This design was run with a modified .lib file in place of the original IHP SG13G2 PDK's. Gate delays, capacitances and power were changed (see the excerpt below), so these are not the results of the original IHP SG13G2. The PDK's .lef, .gds and wire RC files are unchanged.

--- config.mk ---
export PLATFORM = ihp-sg13g2
export DESIGN_NAME = fwd_hazard_ctrl_flat
export DESIGN_NICKNAME = d
export VERILOG_FILES = /design/src/rtl/fwd_hazard_ctrl_pkg.sv /design/src/rtl/fwd_hazard_ctrl_if.sv /design/src/rtl/fwd_hazard_ctrl_compare.sv /design/src/rtl/fwd_hazard_ctrl.sv /design/src/flat_wrapper.sv
export SDC_FILE = /design/constraint.sdc
export NUM_CORES = 1
export LEC_CHECK = 0
export ABC_AREA = 1
export BUFFER_PORTS_ARGS = -buffer_cell sg13g2_buf_1
export CORE_ASPECT_RATIO = 0.9
export CORE_MARGIN = 35
export CORE_UTILIZATION = 50
export DETAILED_ROUTE_END_ITERATION = 16
export LIB_FILES = /design/modified/sg13g2_stdcell_typ_1p20V_25C.lib
export PLACE_DENSITY = 0.86
export SLEW_MARGIN = 5
export SYNTH_ARGS = -nofsm -noshare
export SYNTH_HDL_FRONTEND = slang
export SYNTH_SLANG_ARGS = --single-unit
export TNS_END_PERCENT = 5
--- constraint.sdc ---
create_clock -name clk -period 1.5 [get_ports clk]
set_clock_uncertainty 0.15 [all_clocks]
set_input_delay 0.15 -clock clk [delete_from_list [all_inputs] [get_ports clk]]
set_output_delay 0.15 -clock clk [all_outputs]
set_load 0.01 [all_outputs]
--- src/rtl/fwd_hazard_ctrl_pkg.sv ---
`default_nettype none
// +----------------------------------------------------------------------------+
// | fwd_hazard_ctrl_pkg: shared types for the EX forwarding/hazard controller |
// | Rev 1.0                                                                    |
// +----------------------------------------------------------------------------+
package fwd_hazard_ctrl_pkg;

    // Widest register specifier the tracking entries can hold.
    localparam int c_MAX_REG_W = 8;

    typedef enum logic [1:0] {
        FWD_RF   = 2'b00,
        FWD_MEM  = 2'b01,
        FWD_WB   = 2'b10,
        FWD_ZERO = 2'b11
    } lc3b_fwd_sel;

    typedef enum logic [1:0] {
        HZ_RUN   = 2'b00,
        HZ_LU    = 2'b01,
        HZ_MWAIT = 2'b10
    } lc3b_hz_state;

    typedef struct packed {
        logic                   valid;
        logic [c_MAX_REG_W-1:0] dest;
        logic                   we;
        logic                   is_load;
    } lc3b_hz_entry;

    function automatic logic hz_match(input lc3b_hz_entry e,
                                      input logic [c_MAX_REG_W-1:0] src);
        return e.valid && e.we && (e.dest == src);
    endfunction

endpackage
`default_nettype wire

--- src/rtl/fwd_hazard_ctrl_if.sv ---
`default_nettype none
// +----------------------------------------------------------------------------+
// | fwd_hazard_ctrl_if: ID-stage operand info in, EX selects and stalls out    |
// | Rev 1.0                                                                    |
// +----------------------------------------------------------------------------+
interface fwd_hazard_ctrl_if #(
    parameter int REG_W = 3
);
    logic             id_valid;
    logic [REG_W-1:0] id_sr1;
    logic [REG_W-1:0] id_sr2;
    logic             id_uses_sr1;
    logic             id_uses_sr2;
    logic             id_uses_srstore;
    logic [REG_W-1:0] id_dest;
    logic             id_we;
    logic             id_is_load;
    logic             flush;
    logic             mem_req;
    logic             mem_resp;
    logic [1:0]       opAmux_sel;
    logic [1:0]       opBmux_sel;
    logic [1:0]       opSrmux_sel;
    logic             stall_if_id;
    logic             bubble_ex;
    logic             freeze;

    modport master (
        output id_valid, id_sr1, id_sr2, id_uses_sr1, id_uses_sr2,
               id_uses_srstore, id_dest, id_we, id_is_load,
               flush, mem_req, mem_resp,
        input  opAmux_sel, opBmux_sel, opSrmux_sel,
               stall_if_id, bubble_ex, freeze
    );

    modport slave (
        input  id_valid, id_sr1, id_sr2, id_uses_sr1, id_uses_sr2,
               id_uses_srstore, id_dest, id_we, id_is_load,
               flush, mem_req, mem_resp,
        output opAmux_sel, opBmux_sel, opSrmux_sel,
               stall_if_id, bubble_ex, freeze
    );
endinterface
`default_nettype wire

--- src/rtl/fwd_hazard_ctrl_compare.sv ---
`default_nettype none
// +----------------------------------------------------------------------------+
// | fwd_compare: resolves one ID source against the EX and MEM producers       |
// | Rev 1.0                                                                    |
// +----------------------------------------------------------------------------+
module fwd_compare
    import fwd_hazard_ctrl_pkg::*;
(
    input  logic [c_MAX_REG_W-1:0] src,
    input  logic                   use_src,
    input  lc3b_hz_entry           ex_entry,
    input  lc3b_hz_entry           mem_entry,
    output lc3b_fwd_sel            sel,
    output logic                   lu_hit
);
    logic w_ex_hit;
    logic w_mem_hit;
    logic w_unused;

    assign w_ex_hit  = use_src && hz_match(ex_entry, src);
    assign w_mem_hit = use_src && hz_match(mem_entry, src);
    assign lu_hit    = w_ex_hit && ex_entry.is_load;
    assign w_unused  = mem_entry.is_load;

    // The instruction in EX is the youngest producer, so it wins over MEM.
    always_comb begin
        sel = FWD_RF;
        if (w_ex_hit)
            sel = FWD_MEM;
        else if (w_mem_hit)
            sel = FWD_WB;
    end

endmodule
`default_nettype wire

--- src/rtl/fwd_hazard_ctrl.sv ---
`default_nettype none
// +----------------------------------------------------------------------------+
// | fwd_hazard_ctrl: EX forwarding selects plus load-use / memory-wait stalls  |
// | Rev 1.0                                                                    |
// +----------------------------------------------------------------------------+
module fwd_hazard_ctrl
    import fwd_hazard_ctrl_pkg::*;
#(
    parameter int REG_W    = 3,
    parameter int LU_STALL = 1
) (
    input  logic              clk,
    input  logic              rst_n,
    fwd_hazard_ctrl_if.slave  bus
);
    localparam logic [1:0] c_LU_INIT = 2'(LU_STALL - 1);

    lc3b_hz_state r_state;
    lc3b_hz_state r_resume;
    logic [1:0]   r_cnt;
    logic         r_stall;
    logic         r_bubble;
    logic         r_freeze;

    lc3b_hz_entry r_ex;
    lc3b_hz_entry r_mem;
    lc3b_hz_entry r_wb;
    lc3b_fwd_sel  r_opa;
    lc3b_fwd_sel  r_opb;
    lc3b_fwd_sel  r_opsr;

    lc3b_hz_entry           w_id_entry;
    logic [c_MAX_REG_W-1:0] w_sr1;
    logic [c_MAX_REG_W-1:0] w_sr2;
    lc3b_fwd_sel            w_sel_a;
    lc3b_fwd_sel            w_sel_b;
    lc3b_fwd_sel            w_sel_s;
    logic                   w_lu_a;
    logic                   w_lu_b;
    logic                   w_lu_s;
    logic                   w_id_live;
    logic                   w_lu_hazard;
    logic                   w_mem_wait;
    logic                   w_adv;
    logic                   w_ex_bubble;
    logic                   w_kill_ex;
    logic                   w_unused;

    assign w_sr1 = c_MAX_REG_W'(bus.id_sr1);
    assign w_sr2 = c_MAX_REG_W'(bus.id_sr2);

    always_comb begin
        w_id_entry         = '0;
        w_id_entry.valid   = bus.id_valid;
        w_id_entry.dest    = c_MAX_REG_W'(bus.id_dest);
        w_id_entry.we      = bus.id_we;
        w_id_entry.is_load = bus.id_is_load;
    end

    fwd_compare u_cmp_opa (
        .src       (w_sr1),
        .use_src   (bus.id_uses_sr1),
        .ex_entry  (r_ex),
        .mem_entry (r_mem),
        .sel       (w_sel_a),
        .lu_hit    (w_lu_a)
    );

    fwd_compare u_cmp_opb (
        .src       (w_sr2),
        .use_src   (bus.id_uses_sr2),
        .ex_entry  (r_ex),
        .mem_entry (r_mem),
        .sel       (w_sel_b),
        .lu_hit    (w_lu_b)
    );

    fwd_compare u_cmp_opsr (
        .src       (w_sr2),
        .use_src   (bus.id_uses_srstore),
        .ex_entry  (r_ex),
        .mem_entry (r_mem),
        .sel       (w_sel_s),
        .lu_hit    (w_lu_s)
    );

    assign w_id_live   = bus.id_valid && !bus.flush;
    assign w_lu_hazard = w_id_live && (w_lu_a || w_lu_b || w_lu_s);
    assign w_mem_wait  = bus.mem_req && !bus.mem_resp;

    // Pipeline movement seen by the tracking registers on this edge.
    always_comb begin
        w_adv       = 1'b0;
        w_ex_bubble = 1'b1;
        w_kill_ex   = 1'b0;
        unique case (r_state)
            HZ_RUN: begin
                if (!w_mem_wait) begin
                    w_adv       = 1'b1;
                    w_ex_bubble = w_lu_hazard || !w_id_live;
                end
            end
            HZ_LU: begin
                if (!w_mem_wait) begin
                    w_adv       = 1'b1;
                    w_ex_bubble = !w_id_live || (r_cnt != 2'd0);
                end
            end
            HZ_MWAIT: begin
                // A flush held off during the wait lands on the resume edge.
                w_kill_ex = bus.mem_resp && bus.flush;
            end
            default: ;
        endcase
    end

    always_ff @(posedge clk or negedge rst_n) begin
        if (!rst_n) begin
            r_ex   <= '0;
            r_mem  <= '0;
            r_wb   <= '0;
            r_opa  <= FWD_RF;
            r_opb  <= FWD_RF;
            r_opsr <= FWD_RF;
        end else if (w_adv) begin
            r_ex   <= w_ex_bubble ? lc3b_hz_entry'('0) : w_id_entry;
            r_mem  <= r_ex;
            r_wb   <= r_mem;
            r_opa  <= w_ex_bubble ? FWD_RF : w_sel_a;
            r_opb  <= w_ex_bubble ? FWD_RF : w_sel_b;
            r_opsr <= w_ex_bubble ? FWD_RF : w_sel_s;
        end else if (w_kill_ex) begin
            r_ex.valid <= 1'b0;
            r_opa      <= FWD_RF;
            r_opb      <= FWD_RF;
            r_opsr     <= FWD_RF;
        end
    end

    always_ff @(posedge clk or negedge rst_n) begin
        if (!rst_n) begin
            r_state  <= HZ_RUN;
            r_resume <= HZ_RUN;
            r_cnt    <= 2'd0;
            r_stall  <= 1'b0;
            r_bubble <= 1'b0;
            r_freeze <= 1'b0;
        end else begin
            unique case (r_state)
                HZ_RUN: begin
                    if (w_mem_wait) begin
                        r_state  <= HZ_MWAIT;
                        r_resume <= HZ_RUN;
                        r_stall  <= 1'b1;
                        r_bubble <= 1'b0;
                        r_freeze <= 1'b1;
                    end else if (w_lu_hazard) begin
                        r_state  <= HZ_LU;
                        r_cnt    <= c_LU_INIT;
                        r_stall  <= 1'b1;
                        r_bubble <= 1'b1;
                        r_freeze <= 1'b0;
                    end else begin
                        r_stall  <= 1'b0;
                        r_bubble <= 1'b0;
                        r_freeze <= 1'b0;
                    end
                end
                HZ_LU: begin
                    if (w_mem_wait) begin
                        r_state  <= HZ_MWAIT;
                        r_resume <= HZ_LU;
                        r_stall  <= 1'b1;
                        r_bubble <= 1'b0;
                        r_freeze <= 1'b1;
                    end else if (bus.flush || (r_cnt == 2'd0)) begin
                        r_state  <= HZ_RUN;
                        r_cnt    <= 2'd0;
                        r_stall  <= 1'b0;
                        r_bubble <= 1'b0;
                        r_freeze <= 1'b0;
                    end else begin
                        r_cnt    <= r_cnt - 2'd1;
                        r_stall  <= 1'b1;
                        r_bubble <= 1'b1;
                    end
                end
                HZ_MWAIT: begin
                    if (bus.mem_resp) begin
                        r_freeze <= 1'b0;
                        if (bus.flush || (r_resume == HZ_RUN)) begin
                            r_state  <= HZ_RUN;
                            r_cnt    <= 2'd0;
                            r_stall  <= 1'b0;
                            r_bubble <= 1'b0;
                        end else begin
                            r_state  <= HZ_LU;
                            r_stall  <= 1'b1;
                            r_bubble <= 1'b1;
                        end
                    end
                end
                default: begin
                    r_state  <= HZ_RUN;
                    r_stall  <= 1'b0;
                    r_bubble <= 1'b0;
                    r_freeze <= 1'b0;
                end
            endcase
        end
    end

    // WB is tracked for pipeline bookkeeping only; write-through covers it.
    assign w_unused = ^r_wb;

    assign bus.opAmux_sel  = r_opa;
    assign bus.opBmux_sel  = r_opb;
    assign bus.opSrmux_sel = r_opsr;
    assign bus.stall_if_id = r_stall;
    assign bus.bubble_ex   = r_bubble;
    assign bus.freeze      = r_freeze;

endmodule
`default_nettype wire

--- src/flat_wrapper.sv ---
// flat-port wrapper written by rule: the top's interface ports become plain ports
module fwd_hazard_ctrl_flat import fwd_hazard_ctrl_pkg::*;
#(
    parameter int REG_W    = 3,
    parameter int LU_STALL = 1
)
  (clk, rst_n, bus_id_valid, bus_id_sr1, bus_id_sr2, bus_id_uses_sr1, bus_id_uses_sr2, bus_id_uses_srstore, bus_id_dest, bus_id_we, bus_id_is_load, bus_flush, bus_mem_req, bus_mem_resp, bus_opAmux_sel, bus_opBmux_sel, bus_opSrmux_sel, bus_stall_if_id, bus_bubble_ex, bus_freeze);
  fwd_hazard_ctrl_if #(.REG_W(REG_W)) bus_i ();
  input  logic clk;
  input  logic rst_n;
  input wire logic [$bits(bus_i.id_valid)-1:0] bus_id_valid;
  input wire logic [$bits(bus_i.id_sr1)-1:0] bus_id_sr1;
  input wire logic [$bits(bus_i.id_sr2)-1:0] bus_id_sr2;
  input wire logic [$bits(bus_i.id_uses_sr1)-1:0] bus_id_uses_sr1;
  input wire logic [$bits(bus_i.id_uses_sr2)-1:0] bus_id_uses_sr2;
  input wire logic [$bits(bus_i.id_uses_srstore)-1:0] bus_id_uses_srstore;
  input wire logic [$bits(bus_i.id_dest)-1:0] bus_id_dest;
  input wire logic [$bits(bus_i.id_we)-1:0] bus_id_we;
  input wire logic [$bits(bus_i.id_is_load)-1:0] bus_id_is_load;
  input wire logic [$bits(bus_i.flush)-1:0] bus_flush;
  input wire logic [$bits(bus_i.mem_req)-1:0] bus_mem_req;
  input wire logic [$bits(bus_i.mem_resp)-1:0] bus_mem_resp;
  output wire logic [$bits(bus_i.opAmux_sel)-1:0] bus_opAmux_sel;
  output wire logic [$bits(bus_i.opBmux_sel)-1:0] bus_opBmux_sel;
  output wire logic [$bits(bus_i.opSrmux_sel)-1:0] bus_opSrmux_sel;
  output wire logic [$bits(bus_i.stall_if_id)-1:0] bus_stall_if_id;
  output wire logic [$bits(bus_i.bubble_ex)-1:0] bus_bubble_ex;
  output wire logic [$bits(bus_i.freeze)-1:0] bus_freeze;
  assign bus_i.id_valid = bus_id_valid;
  assign bus_i.id_sr1 = bus_id_sr1;
  assign bus_i.id_sr2 = bus_id_sr2;
  assign bus_i.id_uses_sr1 = bus_id_uses_sr1;
  assign bus_i.id_uses_sr2 = bus_id_uses_sr2;
  assign bus_i.id_uses_srstore = bus_id_uses_srstore;
  assign bus_i.id_dest = bus_id_dest;
  assign bus_i.id_we = bus_id_we;
  assign bus_i.id_is_load = bus_id_is_load;
  assign bus_i.flush = bus_flush;
  assign bus_i.mem_req = bus_mem_req;
  assign bus_i.mem_resp = bus_mem_resp;
  assign bus_opAmux_sel = bus_i.opAmux_sel;
  assign bus_opBmux_sel = bus_i.opBmux_sel;
  assign bus_opSrmux_sel = bus_i.opSrmux_sel;
  assign bus_stall_if_id = bus_i.stall_if_id;
  assign bus_bubble_ex = bus_i.bubble_ex;
  assign bus_freeze = bus_i.freeze;
  fwd_hazard_ctrl #(.REG_W(REG_W), .LU_STALL(LU_STALL)) u_core (.clk(clk), .rst_n(rst_n), .bus(bus_i));
endmodule
--- ihp-sg13g2_excerpts/config.mk ---
# Excerpt of ihp-sg13g2/config.mk
# The design's config.mk overrides what is set with ?=.
export DONT_USE_CELLS += \
sg13g2_lgcp_1 \
sg13g2_sighold \
sg13g2_slgcp_1 \
sg13g2_dfrbp_2
export IO_PLACER_V ?= Metal2
export IO_PLACER_H ?= Metal3
export CORE_MARGIN ?= 17.5
export PLACE_DENSITY ?= 0.65
export MIN_ROUTING_LAYER    ?= Metal2
export MAX_ROUTING_LAYER    ?= Metal5
--- ihp-sg13g2_excerpts/tech.lef ---
# Excerpt of ihp-sg13g2/lef/sg13g2_tech.lef
LAYER Metal2
  TYPE ROUTING ;
  DIRECTION VERTICAL ;
  PITCH 0.48 ;
  WIDTH 0.20 ;
END Metal2
LAYER Metal3
  TYPE ROUTING ;
  DIRECTION HORIZONTAL ;
  PITCH 0.42 ;
  WIDTH 0.20 ;
END Metal3
LAYER Metal4
  TYPE ROUTING ;
  DIRECTION VERTICAL ;
  PITCH 0.48 ;
  WIDTH 0.20 ;
END Metal4
LAYER Metal5
  TYPE ROUTING ;
  DIRECTION HORIZONTAL ;
  PITCH 0.42 ;
  WIDTH 0.20 ;
END Metal5
# Excerpt of ihp-sg13g2/lef/sg13g2_stdcell.lef
SITE CoreSite
  CLASS CORE ;
  SIZE 0.48 BY 3.78 ;
END CoreSite
--- ihp-sg13g2_excerpts/setRC.tcl ---
# Excerpt of ihp-sg13g2/setRC.tcl
# kohm/um and pF/um, for estimates until the routed wires are extracted.
set_layer_rc -layer Metal2 -resistance 2.53519E-03 -capacitance 1.69121E-04
set_layer_rc -layer Metal3 -resistance 1.54329E-03 -capacitance 1.82832E-04
set_layer_rc -layer Metal4 -resistance 6.31424E-04 -capacitance 1.66454E-04
set_layer_rc -layer Metal5 -resistance 6.84051E-04 -capacitance 8.57431E-05
set_wire_rc -signal -resistance 2.07259E-03 -capacitance 1.73072E-04
set_wire_rc -clock -resistance 2.48603E-03 -capacitance 1.44812E-04
--- ihp-sg13g2_excerpts/modified/cells.lib ---
/* modified .lib (not the original values) */
/* Excerpt of the modified library that the flow read. It holds, for a selection of cell families,
   the type with the most instances after synthesis of run 1. It also covers part of the worst setup
   path after synthesis of run 1. Some of that path's arcs have their delay table, with only the
   index points near the path's slews and loads. Where several tables fit an arc's edges, the
   slowest sets its delay; tables that set no delay on this path are left out. Further tables are
   examples, with their first few index points only. Everything else is left out. */
/* /design/modified/sg13g2_stdcell_typ_1p20V_25C.lib (modified) */
library (sg13g2_stdcell_typ_1p20V_25C) {
  delay_model : table_lookup;
  capacitive_load_unit (1,pf);
  leakage_power_unit : "1pW";
  time_unit : "1ns";
  voltage_unit : "1V";
  nom_voltage : 1.2;
  power_lut_template (POWER_7x7ds1) {
    variable_1 : input_transition_time;
    variable_2 : total_output_net_capacitance;
  }
  lu_table_template (TIMING_DELAY_7x7ds1) {
    variable_1 : input_net_transition;
    variable_2 : total_output_net_capacitance;
  }
  power_lut_template (passive_POWER_7x1ds1) {
    variable_1 : input_transition_time;
  }
  cell (sg13g2_a21oi_1) {
    area : 9.072;
    cell_leakage_power : 72.1205;
    pin (Y) {
      direction : "output";
      function : "!((A1*A2)+B1)";
      max_capacitance : 0.3;
      timing () {
        related_pin : "A1";
        timing_sense : negative_unate;
        timing_type : combinational;
        cell_fall (TIMING_DELAY_7x7ds1) {
          index_1 ("0.174, 0.3294");
          index_2 ("0.001, 0.0234");
          values ( \
            "0.109452, 0.268677", \
            "0.141278, 0.342408" \
          );
        }
      }
    }
    pin (A1) {
      direction : "input";
      capacitance : 0.00286322;
    }
    pin (A2) {
      direction : "input";
      capacitance : 0.00289702;
    }
    pin (B1) {
      direction : "input";
      capacitance : 0.00273438;
    }
  }
  cell (sg13g2_and3_1) {
    area : 12.7008;
    cell_leakage_power : 112.93;
    pin (X) {
      direction : "output";
      function : "(A*B*C)";
      max_capacitance : 0.3;
      timing () {
        related_pin : "A";
        timing_sense : positive_unate;
        timing_type : combinational;
        cell_rise (TIMING_DELAY_7x7ds1) {
          index_1 ("0.0186, 0.0966");
          index_2 ("0.001, 0.0234, 0.039");
          values ( \
            "0.105183, 0.193644, 0.245081", \
            "0.142389, 0.231447, 0.283221" \
          );
        }
      }
    }
    pin (A) {
      direction : "input";
      capacitance : 0.00352465;
    }
    pin (B) {
      direction : "input";
      capacitance : 0.00349503;
    }
    pin (C) {
      direction : "input";
      capacitance : 0.00350625;
    }
  }
  cell (sg13g2_buf_1) {
    area : 7.2576;
    cell_leakage_power : 52.9522;
    pin (X) {
      direction : "output";
      function : "A";
      max_capacitance : 0.3;
      timing () {
        related_pin : "A";
        timing_sense : positive_unate;
        timing_type : combinational;
        cell_rise (TIMING_DELAY_7x7ds1) {
          index_1 ("0.0186, 0.0966, 0.174");
          index_2 ("0.001, 0.0234, 0.039");
          values ( \
            "0.0790244, 0.183351, 0.252637", \
            "0.131929, 0.237273, 0.306671", \
            "0.165023, 0.271539, 0.340805" \
          );
        }
      }
    }
    pin (A) {
      direction : "input";
      capacitance : 0.002535;
    }
  }
  cell (sg13g2_dfrbpq_1) {
    area : 48.9888;
    cell_leakage_power : 367.572;
    pin (Q) {
      direction : "output";
      function : "IQ";
      max_capacitance : 0.3;
      timing () {
        related_pin : "CLK";
        timing_sense : non_unate;
        timing_type : rising_edge;
        cell_rise (TIMING_DELAY_7x7ds1) {
          index_1 ("0.0186, 0.0966");
          index_2 ("0.001, 0.0234, 0.039");
          values ( \
            "0.189138, 0.268083, 0.320495", \
            "0.234598, 0.314239, 0.366792" \
          );
        }
      }
    }
    pin (CLK) {
      direction : "input";
      capacitance : 0.00254811;
      internal_power () {
        rise_power (passive_POWER_7x1ds1) {
          index_1 ("0.0186, 0.0966");
          values ( \
            "0.0101631, 0.00980766" \
          );
        }
      }
    }
    pin (D) {
      direction : "input";
      capacitance : 0.00130605;
    }
    pin (RESET_B) {
      direction : "input";
      capacitance : 0.00467973;
    }
    ff (IQ,IQN) {
      clear : "RESET_B'";
      clocked_on : "CLK";
      next_state : "D";
    }
  }
  cell (sg13g2_inv_1) {
    area : 5.4432;
    cell_leakage_power : 26.4613;
    pin (Y) {
      direction : "output";
      function : "!(A)";
      max_capacitance : 0.3;
      timing () {
        related_pin : "A";
        timing_sense : negative_unate;
        timing_type : combinational;
        cell_rise (TIMING_DELAY_7x7ds1) {
          index_1 ("0.0186, 0.0966");
          index_2 ("0.001, 0.0234, 0.039");
          values ( \
            "0.0292019, 0.120554, 0.181955", \
            "0.0565634, 0.180878, 0.244726" \
          );
        }
      }
      internal_power () {
        related_pin : "A";
        rise_power (POWER_7x7ds1) {
          index_1 ("0.0186, 0.0966");
          index_2 ("0.001, 0.0234");
          values ( \
            "0.00116914, 0.00150345", \
            "0.0011688, 0.00131735" \
          );
        }
      }
    }
    pin (A) {
      direction : "input";
      capacitance : 0.00286745;
    }
  }
  cell (sg13g2_mux2_1) {
    area : 18.144;
    cell_leakage_power : 145.34;
    pin (X) {
      direction : "output";
      function : "(!S*A0)+(S*A1)";
      max_capacitance : 0.3;
      timing () {
        related_pin : "A0";
        timing_sense : positive_unate;
        timing_type : combinational;
        cell_rise (TIMING_DELAY_7x7ds1) {
          index_1 ("0.0186, 0.0966, 0.174");
          index_2 ("0.001, 0.0234");
          values ( \
            "0.136084, 0.257728", \
            "0.197257, 0.319473", \
            "0.238884, 0.362638" \
          );
        }
      }
    }
    pin (A0) {
      direction : "input";
      capacitance : 0.00394838;
    }
    pin (A1) {
      direction : "input";
      capacitance : 0.00409615;
    }
    pin (S) {
      direction : "input";
      capacitance : 0.00717144;
    }
  }
  cell (sg13g2_nand2_1) {
    area : 7.2576;
    cell_leakage_power : 32.4982;
    pin (Y) {
      direction : "output";
      function : "!(A*B)";
      max_capacitance : 0.3;
    }
    pin (A) {
      direction : "input";
      capacitance : 0.00303023;
    }
    pin (B) {
      direction : "input";
      capacitance : 0.00312703;
    }
  }
  cell (sg13g2_nand4_1) {
    area : 10.8864;
    pin (Y) {
      direction : "output";
      function : "!(A*B*C*D)";
      max_capacitance : 0.3;
      timing () {
        related_pin : "A";
        timing_sense : negative_unate;
        timing_type : combinational;
        cell_fall (TIMING_DELAY_7x7ds1) {
          index_1 ("0.174, 0.3294");
          index_2 ("0.001, 0.0234");
          values ( \
            "0.173912, 0.517694", \
            "0.218991, 0.620429" \
          );
        }
      }
    }
    pin (A) {
      direction : "input";
      capacitance : 0.00301458;
    }
    pin (B) {
      direction : "input";
      capacitance : 0.00316086;
    }
    pin (C) {
      direction : "input";
      capacitance : 0.00318052;
    }
    pin (D) {
      direction : "input";
      capacitance : 0.00314931;
    }
  }
  cell (sg13g2_nor2_1) {
    area : 7.2576;
    cell_leakage_power : 50.5833;
    pin (Y) {
      direction : "output";
      function : "!(A+B)";
      max_capacitance : 0.3;
      internal_power () {
        related_pin : "B";
        rise_power (POWER_7x7ds1) {
          index_1 ("0.0186, 0.0966, 0.174");
          index_2 ("0.001, 0.0234, 0.039");
          values ( \
            "0.00141704, 0.00168208, 0.00168367", \
            "0.00136412, 0.0015214, 0.00154393", \
            "0.00146187, 0.00150737, 0.00151945" \
          );
        }
      }
    }
    pin (A) {
      direction : "input";
      capacitance : 0.00291905;
    }
    pin (B) {
      direction : "input";
      capacitance : 0.0028023;
    }
  }
  cell (sg13g2_nor2_2) {
    area : 10.8864;
    pin (Y) {
      direction : "output";
      function : "!(A+B)";
      max_capacitance : 0.3;
      timing () {
        related_pin : "A";
        timing_sense : negative_unate;
        timing_type : combinational;
        cell_rise (TIMING_DELAY_7x7ds1) {
          index_1 ("0.174, 0.3294, 0.6408");
          index_2 ("0.0234, 0.039, 0.0648");
          values ( \
            "0.170374, 0.22215, 0.303344", \
            "0.210392, 0.269943, 0.358299", \
            "0.268872, 0.344636, 0.449645" \
          );
        }
      }
    }
    pin (A) {
      direction : "input";
      capacitance : 0.00557119;
    }
    pin (B) {
      direction : "input";
      capacitance : 0.00538015;
    }
  }
  cell (sg13g2_nor2b_1) {
    area : 9.072;
    pin (Y) {
      direction : "output";
      function : "!(A+!B_N)";
      max_capacitance : 0.3;
      timing () {
        related_pin : "A";
        timing_sense : negative_unate;
        timing_type : combinational;
        cell_fall (TIMING_DELAY_7x7ds1) {
          index_1 ("0.0966, 0.174, 0.3294");
          index_2 ("0.001, 0.0234, 0.039");
          values ( \
            "0.045664, 0.126975, 0.16672", \
            "0.0577502, 0.163399, 0.210063", \
            "0.0728849, 0.217882, 0.278026" \
          );
        }
      }
    }
    pin (A) {
      direction : "input";
      capacitance : 0.00280654;
    }
    pin (B_N) {
      direction : "input";
      capacitance : 0.00217529;
    }
  }
  cell (sg13g2_o21ai_1) {
    area : 9.072;
    cell_leakage_power : 48.1232;
    pin (Y) {
      direction : "output";
      function : "!((A1+A2)*B1)";
      max_capacitance : 0.3;
      timing () {
        related_pin : "B1";
        timing_sense : negative_unate;
        timing_type : combinational;
        when : "(!A1 * A2)";
        cell_rise (TIMING_DELAY_7x7ds1) {
          index_1 ("0.0186, 0.0966");
          index_2 ("0.001, 0.0234");
          values ( \
            "0.0314536, 0.124636", \
            "0.0599904, 0.176707" \
          );
        }
      }
    }
    pin (A1) {
      direction : "input";
      capacitance : 0.00374242;
    }
    pin (A2) {
      direction : "input";
      capacitance : 0.00370807;
    }
    pin (B1) {
      direction : "input";
      capacitance : 0.00356269;
    }
  }
  cell (sg13g2_or2_1) {
    area : 9.072;
    cell_leakage_power : 57.4475;
    pin (X) {
      direction : "output";
      function : "(A+B)";
      max_capacitance : 0.3;
      timing () {
        related_pin : "A";
        timing_sense : positive_unate;
        timing_type : combinational;
        cell_rise (TIMING_DELAY_7x7ds1) {
          index_1 ("0.0186, 0.0966");
          index_2 ("0.001, 0.0234");
          values ( \
            "0.0766587, 0.166384", \
            "0.127201, 0.217638" \
          );
        }
      }
    }
    pin (A) {
      direction : "input";
      capacitance : 0.00328344;
    }
    pin (B) {
      direction : "input";
      capacitance : 0.00305517;
    }
  }
  cell (sg13g2_xor2_1) {
    area : 14.5152;
    cell_leakage_power : 147.854;
    pin (X) {
      direction : "output";
      function : "(A^B)";
      max_capacitance : 0.3;
      timing () {
        related_pin : "A";
        timing_sense : non_unate;
        timing_type : combinational;
        cell_rise (TIMING_DELAY_7x7ds1) {
          index_1 ("0.0186, 0.0966");
          index_2 ("0.001, 0.0234, 0.039");
          values ( \
            "0.112167, 0.364174, 0.536773", \
            "0.166819, 0.427395, 0.600556" \
          );
        }
      }
    }
    pin (A) {
      direction : "input";
      capacitance : 0.00735395;
    }
    pin (B) {
      direction : "input";
      capacitance : 0.00657358;
    }
  }
}
(results with the modified .lib)
# --- Word level (Yosys, flattened, before mapping) ---
# Cells that the tools add are included.
# W data, S select, Z words.
word_totals:
  in_bits: 20
  out_inout_bits: 9
  ff_bits: 36
classes:
  eq_ne: 15
  reduce_logical: 40
  addsub: 1
  mux: 54
ops:
  columns: ["cell", "n"]
  rows:
  - ["$mux W2", 26]
  - ["$eq A8 B3 Y1", 4]
  - ["$mux W1", 20]
  - ["$logic_and A1 B1 Y1", 19]
  - ["$pmux W2 S3", 2]
  - ["$mux W11", 1]
  - ["$pmux W1 S3", 3]
  - ["$ne A2 B1 Y1 const B", 4]
  - ["$logic_not A2 Y1", 3]
  - ["$logic_or A1 B1 Y1", 6]
  - ["$ne A2 B2 Y1 const B", 3]
  - ["$ne A3 B1 Y1 const B", 2]
  - ["$reduce_and A3 Y1", 2]
  - ["$reduce_and A6 Y1", 1]
  - ["$reduce_bool A2 Y1", 3]
  - ["$pmux W2 S2", 1]
  - ["$logic_not A1 Y1", 3]
  - ["$reduce_bool A3 Y1", 1]
  - ["$eq A2 B1 Y1 const B", 1]
  - ["$eq A2 B2 Y1 const B", 1]
  - ["$pmux W1 S2", 1]
  - ["$reduce_and A2 Y1", 1]
  - ["$reduce_or A2 Y1", 1]
  - ["$sub A2 B1 Y2 const B", 1]

# --- Longest topological paths before layout ---
# Gate-level depths: netlist of run 1.
depth:
  depth_word: 12
  mapped_depth: 11

# --- By module ---
# Synthesis of run 1 repeated with hierarchy kept, for this count alone.
hier_totals:
  hier_cells: 416
  hier_area_um2: 4603.1
by_module_without_submodules:
  columns: ["module", "seq_area_each_um2", "instances", "area_each_um2", "cells_each"]
  rows:
  - ["fwd_hazard_ctrl", 1273.7, 1, 2561.9, 179]
  - ["fwd_compare", 0.0, 3, 680.4, 79]

# --- Worst setup path after synthesis of run 1 ---
# No wires, ideal clock.
synth_path:
  path_type: "reg-to-reg"
  start: "register u_core.r_state[1]"
  end: "register u_core.r_opa[0] (netlist: u_core.bus.opAmux_sel[0])"
  arrival_time_ns: 1.169
  setup_ns: 0.147
  path_slack_ns: 0.034
  path_buffers: 0
  period_less_slack_ns: 1.466
  stages_incl_launch_ff: 7
  t_required_ns: 1.203
  path_cell_list: "dfrbpq_1 nor2b_1 o21ai_1 nand4_1 nor2_2 a21oi_1 inv_1"
synth_between:
  elab_chain_len: 4
  elab_cells_between_ends: 10
  classes_between: "eq/ne (2); mux (5); reduce/logical (3)"
synth_lines:
  columns: ["item", "line", "text"]
  rows:
  - ["start, declared", "fwd_hazard_ctrl.sv:18", "lc3b_hz_state r_state;"]
  - ["start signal, assigned", "fwd_hazard_ctrl.sv:142", "r_state <= HZ_RUN;"]
  - ["start signal, assigned", "fwd_hazard_ctrl.sv:152", "r_state <= HZ_MWAIT;"]
  - ["start signal, assigned", "fwd_hazard_ctrl.sv:158", "r_state <= HZ_LU;"]
  - ["$eq A2 B1 Y1 / $logic_not A2 Y1 (equally long branches)", "fwd_hazard_ctrl.sv:96", "unique case (r_state)"]
  - ["$pmux W1 S2 / $reduce_or A2 Y1 (equally long branches)", null, null]
  - ["$mux W2 / $mux W1 (equally long branches)", null, null]
  - ["$mux W2 / $reduce_bool A2 Y1 (equally long branches)", null, null]
  - ["end signal, assigned", "fwd_hazard_ctrl.sv:129", "r_opa <= w_ex_bubble ? FWD_RF : w_sel_a;"]
  - ["end, declared", "fwd_hazard_ctrl.sv:28", "lc3b_fwd_sel r_opa;"]
# Several ways; a longest one is shown, not always the timed one.
# A chain may end at the register's enable or synchronous reset.

# --- Final worst setup path of run 1 ---
layout_path:
  start: "register u_core.r_ex[4] (netlist bit)"
  end: "register u_core.r_cnt[0]"
layout_between:
  elab_chain_len: 9
  elab_cells_between_ends: 15
  classes_between: "eq/ne (3); reduce/logical (12)"
layout_lines:
  columns: ["item", "line", "text"]
  rows:
  - ["start, declared", "fwd_hazard_ctrl.sv:25", "lc3b_hz_entry r_ex;"]
  - ["start signal, assigned", "fwd_hazard_ctrl.sv:126", "r_ex <= w_ex_bubble ? lc3b_hz_entry'('0) : w_id_entry;"]
  - ["$eq A8 B3 Y1", "fwd_hazard_ctrl_pkg.sv:33", "return e.valid && e.we && (e.dest == src);"]
  - ["$logic_and A1 B1 Y1", "fwd_hazard_ctrl_pkg.sv:33", null]
  - ["$logic_and A1 B1 Y1", "fwd_hazard_ctrl_compare.sv:20", "assign w_ex_hit = use_src && hz_match(ex_entry, src);"]
  - ["$logic_and A1 B1 Y1", "fwd_hazard_ctrl_compare.sv:22", "assign lu_hit = w_ex_hit && ex_entry.is_load;"]
  - ["$logic_or A1 B1 Y1", "fwd_hazard_ctrl.sv:88", "assign w_lu_hazard = w_id_live && (w_lu_a || w_lu_b || w_lu_s);"]
  - ["$logic_or A1 B1 Y1 *", "fwd_hazard_ctrl.sv:88", null]
  - ["$logic_and A1 B1 Y1 *", "fwd_hazard_ctrl.sv:88", null]
  - ["$ne A2 B1 Y1 (no source line) *", null, null]
  - ["$reduce_and A6 Y1 (no source line) *", null, null]
  - ["end signal, assigned", "fwd_hazard_ctrl.sv:159", "r_cnt <= c_LU_INIT;"]
  - ["end signal, assigned", "fwd_hazard_ctrl.sv:183", "r_cnt <= r_cnt - 2'd1;"]
  - ["end, declared", "fwd_hazard_ctrl.sv:20", "logic [1:0] r_cnt;"]
# Mark *: on every way between the ends. The rest lies on a longest branch, timed or not.

# --- Use of the excerpt's cells after synthesis of run 1 ---
synth_cells_by_type:
  columns: ["cell", "n", "total_area_um2"]
  rows:
  - ["nor2_1", 40, 290.3]
  - ["inv_1", 39, 212.3]
  - ["dfrbpq_1", 25, 1224.7]
  - ["a21oi_1", 21, 190.5]
  - ["nor2b_1", 13, 117.9]
  - ["nand2_1", 6, 43.5]
  - ["xor2_1", 5, 72.6]
  - ["nor2_2", 3, 32.7]
  - ["o21ai_1", 2, 18.1]
  - ["mux2_1", 1, 18.1]
  - ["and3_1", 1, 12.7]
  - ["nand4_1", 1, 10.9]
  - ["or2_1", 1, 9.1]
  - ["buf_1", 1, 7.3]
  - ["types not in the excerpt (6)", 26, 250.4]
  - ["all cells", 185, 2511.1]

# --- Worst setup path after synthesis of run 1, arc by arc ---
# No wires, ideal clock.
synth_path_start:
  path_type: "reg-to-reg"
  launch_clock_arrival_ns: 0.0000
synth_path_arcs:
  columns: ["cell", "pins", "edge_in_out", "input_slew_ns", "load_pF", "cell_delay_ns"]
  rows:
  - ["dfrbpq_1", "CLK to Q", "rise to rise", 0.0000, 0.0200, 0.2451]
  - ["nor2b_1", "A to Y", "rise to fall", 0.1090, 0.0120, 0.0896]
  - ["o21ai_1", "B1 to Y", "fall to rise", 0.0638, 0.0117, 0.0989]
  - ["nand4_1", "A to Y", "rise to fall", 0.1817, 0.0114, 0.3373]
  - ["nor2_2", "A to Y", "fall to rise", 0.3047, 0.0283, 0.2225]
  - ["a21oi_1", "A1 to Y", "rise to fall", 0.1755, 0.0028, 0.1227]
  - ["inv_1", "A to Y", "fall to rise", 0.0813, 0.0013, 0.0528]
synth_capture:
  arrival_time_ns: 1.1689
  t_required_ns: 1.2027
  path_slack_ns: 0.0338

(results with the modified .lib)
==> results of run 1 <==
==> worst max-delay path by stage <==
stage	start	to	slack (ns)	cells past startpoint
5_1_grt	u_core.r_ex[10]	u_core.r_cnt[0]	-0.25	11
3_5_place_dp	bus_id_sr2[0]	u_core.r_ex[2]	-0.27	12
3_3_place_gp	bus_id_sr2[1]	u_core.bus.stall_if_id	-0.14	13
6_report	u_core.r_ex[4]	u_core.r_cnt[0]	-0.13	12
2_1_floorplan	u_core.r_state[1]	u_core.bus.opAmux_sel[0]	0.03	6
4_1_cts	u_core.r_ex[1]	u_core.r_ex[2]	-0.12	10
==> metrics by stage <==
step	area [um^2]	setup TNS [ns]	worst slack, ns
6_report	3513	-1.637	-0.1349
5_1_grt	3513	-3.572	-0.2495
4_1_cts	3438	-1.594	-0.1213
3_5_place_dp	3084	-3.719	-0.2650
3_3_place_gp	3084	-1.612	-0.1376
2_1_floorplan	2511	0	0.03384
==> synthesized netlist by cell type (2+ instances only) <==
cell type / number / share of area
a21oi_1: 21 / 0.076
dfrbpq_1: 25 / 0.49
inv_1: 39 / 0.085
inv_2: 3 / 0.0087
nand2_1: 6 / 0.017
nand3_1: 3 / 0.011
nor2_1: 40 / 0.12
nor2_2: 3 / 0.013
nor2b_1: 13 / 0.047
nor3_1: 14 / 0.051
nor4_1: 4 / 0.017
o21ai_1: 2 / 0.0072
xor2_1: 5 / 0.029
==> timing repair <==
| action | 4_1_cts | 5_1_grt |
|---|---|---|
| setup endpoints to repair | 18 | 18 |
| hold endpoints to repair | 5 | 0 |
| hold buffers | 5 | 0 |
| setup buffers | 6 | 0 |
| gates resized for setup | 28 | 16 |
| pin swaps | 9 | 9 |
==> cell usage in the layout (no fill, tap or decap), types with 3 or more instances in the layout <==
| cell | n |
|---|---|
| a21oi_1 | 11 |
| a21oi_2 | 10 |
| buf_1 | 71 |
| buf_4 | 6 |
| buf_8 | 5 |
| dfrbpq_1 | 18 |
| dfrbpq_2 | 7 |
| dlygate4sd3_1 | 5 |
| inv_1 | 34 |
| inv_2 | 6 |
| nand2_1 | 3 |
| nand2_2 | 3 |
| nand3_1 | 3 |
| nor2_1 | 35 |
| nor2_2 | 8 |
| nor2b_1 | 13 |
| nor3_1 | 8 |
| nor3_2 | 7 |
| nor4_2 | 3 |
| xor2_1 | 5 |
==> registers in the layout (all words and copies together) (netlist names) <==
register,count
u_core.bus.bubble_ex,1
u_core.bus.opBmux_sel,2
u_core.r_mem,5
u_core.bus.freeze,1
u_core.r_resume,1
u_core.bus.opSrmux_sel,2
u_core.bus.opAmux_sel,2
u_core.r_cnt,2
u_core.r_state,2
u_core.r_ex,6
u_core.bus.stall_if_id,1
==> metal layers <==
layer,track usage,share of wire,wire [um],vias up
Metal3,0.05555,0.36,2255,64
Metal1,-,-,-,771
Metal2,0.1168,0.57,3537,660
Metal5,0,0,0,-
Metal4,0.001307,0.065,406,2
==> worst max-delay path: stages (launching register included) <==
cell      delay (ns)
dfrbpq_2        0.26
inv_4           0.05
nor2_1          0.05
nor2_2          0.07
nand2_2         0.15
nor3_2          0.16
nor3_2          0.08
buf_2           0.15
nor3_2          0.09
nor2_2          0.07
nor2_2          0.07
nor2_1          0.05
nor2_1          0.07
==> cell type report <==
| class | instances | area (um^2) | share of cell area |
|---|---|---|---|
| Sequential cell | 25 | 1237 | 0.3523 |
| Clock buffer | 8 | 94.35 | 0.02686 |
| Multi-Input combinational cell | 117 | 1205 | 0.3430 |
| Inverter | 42 | 250.4 | 0.07128 |
| Timing Repair Buffer | 81 | 725.8 | 0.2066 |
==> cells by family (layout without fill, tap and decap cells) <==
kind of cell | Yosys count | in the layout
buffers and inverters | 43 | 131
AO/OA/AOI/OAI | 23 | 23
XOR/XNOR | 6 | 6
flip-flops | 25 | 25
multiplexers | 1 | 1
AND/OR/NAND/NOR | 87 | 87
==> power by group through the flow <==
stage | Combinational (W) | Clock [W] | Sequential, W
2_1_floorplan | 0.0000909 | 0 | 0.000943
3_3_place_gp | 0.000175 | 0 | 0.000944
5_1_grt | 0.000242 | 0.000252 | 0.000941
4_1_cts | 0.000205 | 0.000227 | 0.000933
6_report | 0.000218 | 0.000219 | 0.000937
3_5_place_dp | 0.000185 | 0 | 0.000947
==> metrics.md, run 1 <==
| Metric | Value |
|---|---|
| Switching part of the total power | 0.2257 |
| Total track usage | 0.04173 |
| Power Internal | 0.001064 W |
| Clk pwr share | 0.160 |
| Synthesized Nets | 205 |
| Mux cell area share after synthesis | 0.007225 |
| CP Data Arrival Time | 1.67 ns |
| Top Ports | 29 |
| Drt wl/cell | 22.71 um |
| Setup CP Type | reg -> reg |
| R2R setup slack | -0.13 ns |
| DR pass1 iterations | 4 |
| RSZ-0062 raised after global routing | true |
| # setup viols final | 18 |
| Sink Count | 25 |
| Gr ovfl total | 0 |
| Initial Utilization | 0.5252 |
| Depth of the worst register-to-register path | 12 |
| Post-Syn Area | 2511 um^2 |
| Failing checks | negative setup slack |
| Peak supply drop | 4735 uV |
| H-tree lvl count | 2 |
| Row count | 17 |
| Synth warnings | 1 |
| Leak pwr | 48.60 nW |
| Fmax | 611.6 MHz |
| Clock Tree Root | buf_4 |
| Gp weighted congestion | 0.4904 |
| CP Max Fanout | 4 |
| Pwr dens | 391.4 nW/um^2 |
| Register share of total power | 0.682 |
| Slew @ Worst Pin | 0.3369 ns |
| Hold Fails Final Rpt | 0 |
| Vias | 1497 |
| Die area | 19860 um^2 |
| ANT nets after route | 0 |
| Mapped Avg Cell Area | 13.57 um^2 |
| Die X | 144.7 um |
| Reg2Reg Launch Point | u_core.r_ex[4] |
| Rel. slew slack | 0.8656 |
| Final Power | 0.001375 W |
| Final Non-Filler Cells | 273 |
| Critical Path Source Type | flop |
| Initial antenna violation count | 0 |
| Max-Cap Viols | 0 |
| Vias in the first global route | 1470 |
| I/O Buffers | 28 |
| CP endpoint kind | flop |
| Max clock buf depth | 2 |
| # fillers | 229 |
| Clock Latency Late Sink | 0.34 ns |
| Slew Limit Fails | 0 |
| Tap cells | 0 |
| Final Util | 0.7347 |
| Prevailing post-synth register cell | dfrbpq_1 |
| Pin count of the biggest net entering global routing | 9 |
| Post-synth cell types | 20 |
| Flops & latches, synth | 25 |
| ANT cells | 0 |
| 1st-iter DRT viols | 70 |
| Status | finished with violations |
| Largest family of logic cells by synthesized area | simple AND/OR/NAND/NOR gates |
| Syn Inst Count | 185 |
| Fin crit share | 1.090 |
| Wirelength, routed | 6.199 mm |
| CTS buffer count | 5 |
| Post-synthesis xor/xnor area fraction | 0.03468 |
| Compound-gate portion of the synthesized area | 0.08309 |
| Worst hold slack | 0.008379 ns |
| Max-fanout violation count | 0 |
| Logic gate share of total power | 0.159 |
| Clk pin slew, worst setup/hold paths | 0.07 ns |
| Worst setup margin | -0.1349 ns |
| Die H | 137.2 um |
| Proportion of layout cells with a drive suffix above 1 | 0.2161 |
| NetSw | 0.0003104 W |
| Worst Path Required | 1.53 ns |
| Core Box Area | 4781 um^2 |
| Simple-Gate Fraction of Synth Area | 0.2912 |
| Post-route minimum period | 1.635 ns |
| Post-DP HPWL | 4.715 mm |
| Reg-to-Reg End | u_core.r_cnt[0] |
| Total Nets Final | 292 |
| CTS tree | built |
| Syn-to-layout area delta | 39.88% |
| Worst Hold Class | in -> async |
| Remaining DRCs | 0 |
| Post-synthesis sequential area ratio | 0.4877 |
| Placed insts | 254 |
| Via density | 5.484 |
| First-pass GRT wire length | 9.475 mm |
Note: power is estimated with default switching activity, not from simulation.
==> run 2, diff against run 1 <==
--- a/config.mk
+++ b/config.mk
@@ -7,12 +7,12 @@
 export LEC_CHECK = 0
 export ABC_AREA = 1
 export BUFFER_PORTS_ARGS = -buffer_cell sg13g2_buf_1
-export CORE_ASPECT_RATIO = 0.9
 export CORE_MARGIN = 35
-export CORE_UTILIZATION = 50
+export CORE_UTILIZATION = 59
 export DETAILED_ROUTE_END_ITERATION = 16
 export LIB_FILES = /design/modified/sg13g2_stdcell_typ_1p20V_25C.lib
-export PLACE_DENSITY = 0.86
+export MAX_ROUTING_LAYER = Metal4
+export PLACE_DENSITY = 0.95
 export SLEW_MARGIN = 5
 export SYNTH_ARGS = -nofsm -noshare
 export SYNTH_HDL_FRONTEND = slang
==> constraint.sdc (replaced) <==
create_clock -name clk -period 2 [get_ports clk]
set_clock_uncertainty 0.15 [all_clocks]
set_input_delay 0.2 -clock clk [delete_from_list [all_inputs] [get_ports clk]]
set_output_delay 0.2 -clock clk [all_outputs]
set_load 0.01 [all_outputs]
(results with the modified .lib)
==> metrics.md, run 2 (synthesis gave the netlist of run 1 again) <==
| Metric | Value |
|---|---|
| CTS buffer count | 5 |
| Pwr dens | 320.7 nW/um^2 |
| Wire length on Metal3 | 2.330 mm |
| Fin Setup TNS | 0 ns |
| Clock Latency Late Sink | 0.36 ns |
| Initial antenna violation count | 0 |
| Die X | 135.2 um |
| Reg-to-Reg End | u_core.bus.opAmux_sel[0] |
| Top Ports | 29 |
| Largest registers | u_core.r_ex x6, u_core.r_mem x5 |
| I/O Buffers | 28 |
| Max-fanout violation count | 0 |
| Initial Utilization | 0.6407 |
| CP endpoint kind | flop |
| CP Data Arrival Time | 2.01 ns |
| Commonest non-fill, non-tap cells in the layout | inv_1, nor2_1, buf_1 |
| Critical Path Source Type | flop |
| R2R setup slack | 0.07 ns |
| Post-DP HPWL | 4.118 mm |
| Placed insts | 221 |
| Slew @ Worst Pin | 0.3188 ns |
| Vias in the first global route | 1291 |
| Tap cells | 0 |
| Syn-to-layout area delta | 18.64% |
| Clock Tree Root | buf_2 |
| Slew Limit Fails | 0 |
| Die area | 18290 um^2 |
| Hold Path Sink | u_core.bus.freeze |
| Setup CP Type | reg -> reg |
| Proportion of layout cells with a drive suffix above 1 | 0.08511 |
| Total track usage | 0.05364 |
| Depth of the worst register-to-register path | 10 |
| Biggest register | u_core.r_ex |
| 1st-iter DRT viols | 71 |
| Leak pwr | 37.24 nW |
| Wirelength, routed | 5.172 mm |
| Via density | 5.464 |
| Hold Path Depth | 5 |
| H-tree lvl count | 2 |
| Sink Count | 25 |
| Fin crit share | 0.9662 |
| Max reg flops | 6 |
| Fmax | 517.5 MHz |
| Reg2Reg Launch Point | u_core.r_ex[10] |
| Row count | 16 |
| Total Nets Final | 254 |
| Vias | 1284 |
| Pin count of the biggest net entering global routing | 9 |
| Core Box Area | 3919 um^2 |
| Status | completed |
| ANT cells | 0 |
| Die H | 135.2 um |
| Max clock buf depth | 2 |
| CP Max Fanout | 7 |
| Gr ovfl total | 0 |
| Max-Cap Viols | 0 |
| DR pass1 iterations | 4 |
| Post-route minimum period | 1.932 ns |
| Hold Fails Final Rpt | 0 |
| Final Non-Filler Cells | 235 |
| Peak supply drop | 3045 uV |
| Worst setup margin | 0.06753 ns |
| ANT nets after route | 0 |
| Rel. slew slack | 0.8729 |
| Hold path startpoint | bus_mem_req |
| Final Power | 0.0009556 W |
| Worst Path Required | 2.08 ns |
| Metal2 wire length | 2.655 mm |
| Remaining DRCs | 0 |
| Routed wl Metal4 | 186 um |
| Drt wl/cell | 22.01 um |
| Post-place setup slack | 0.05099 ns |
| Worst Hold Class | in -> reg |
| Clk pin slew, worst setup/hold paths | 0.12 ns |
| DP Area | 2774 um^2 |
| Gp weighted congestion | 0.6162 |
| Design area | 2979 um^2 |
| First-pass GRT wire length | 7.812 mm |
| # setup viols final | 0 |
| CTS tree | built |
==> run 2: changes by cell type in the layout (fill, tap and decap cells not counted), sizes merged <==
cell / before / now
buf: 84 / 46
==> run 2: how the worst max path moves through the flow <==
stage                                 to              start  slack [ns]
2_1_floorplan   u_core.bus.opAmux_sel[0]  u_core.r_state[1]        0.53
3_3_place_gp   u_core.bus.opSrmux_sel[0]      bus_id_sr2[1]        0.15
3_5_place_dp   u_core.bus.opSrmux_sel[0]      bus_id_sr2[2]        0.05
4_1_cts        u_core.bus.opSrmux_sel[0]    u_core.r_ex[10]        0.02
5_1_grt         u_core.bus.opBmux_sel[0]    u_core.r_ex[10]       -0.02
6_report        u_core.bus.opAmux_sel[0]    u_core.r_ex[10]        0.07
==> run 2: area by class of cell <==
type	instances	area (um^2)
multi-input combinational	117	1078
fill	175	939.9
timing repair buffer	43	375.6
sequential	25	1225
inverter	42	234.1
clock buffer	8	67.13
==> run 2: critical path: stages (launching register included) <==
cell,delay [ns]
dfrbpq_1,0.31
nand2_2,0.14
nor2_1,0.14
nand2_2,0.19
nor3_2,0.14
nor3_2,0.09
nor3_2,0.14
nor2_2,0.15
buf_8,0.18
a21oi_1,0.10
inv_1,0.06
==> run 2: layer usage <==
metal	share of wire	track usage	up-vias
Metal1	-	-	690
Metal2	0.51	0.09098	559
Metal3	0.45	0.06571	35
Metal4	0.036	0.0009970	0
Metal5	0	-	-
==> run 2: stage by stage <==
step                      hold slack, ns  utilization
after floorplan                   0.1646            -
after CTS                        0.03521       0.7458
after global routing             0.03393       0.7602
final                            0.05263       0.7602
after global placement            0.1817       0.7079
after detailed placement          0.1810       0.7079
==> run 2: repair_timing <==
action | CTS | global route
hold buffers | 5 | 0
setup buffers | 0 | 1
resized for setup | 0 | 8
endpoints found under the setup margin | 0 | 6
hold endpoints to repair | 5 | 0
==> run 2: report_power, final <==
part	switching [W]	internal [W]
logic	0.0000811	0.0000403
registers	0.0000275	0.000667
clock network	0.000100	0.0000388
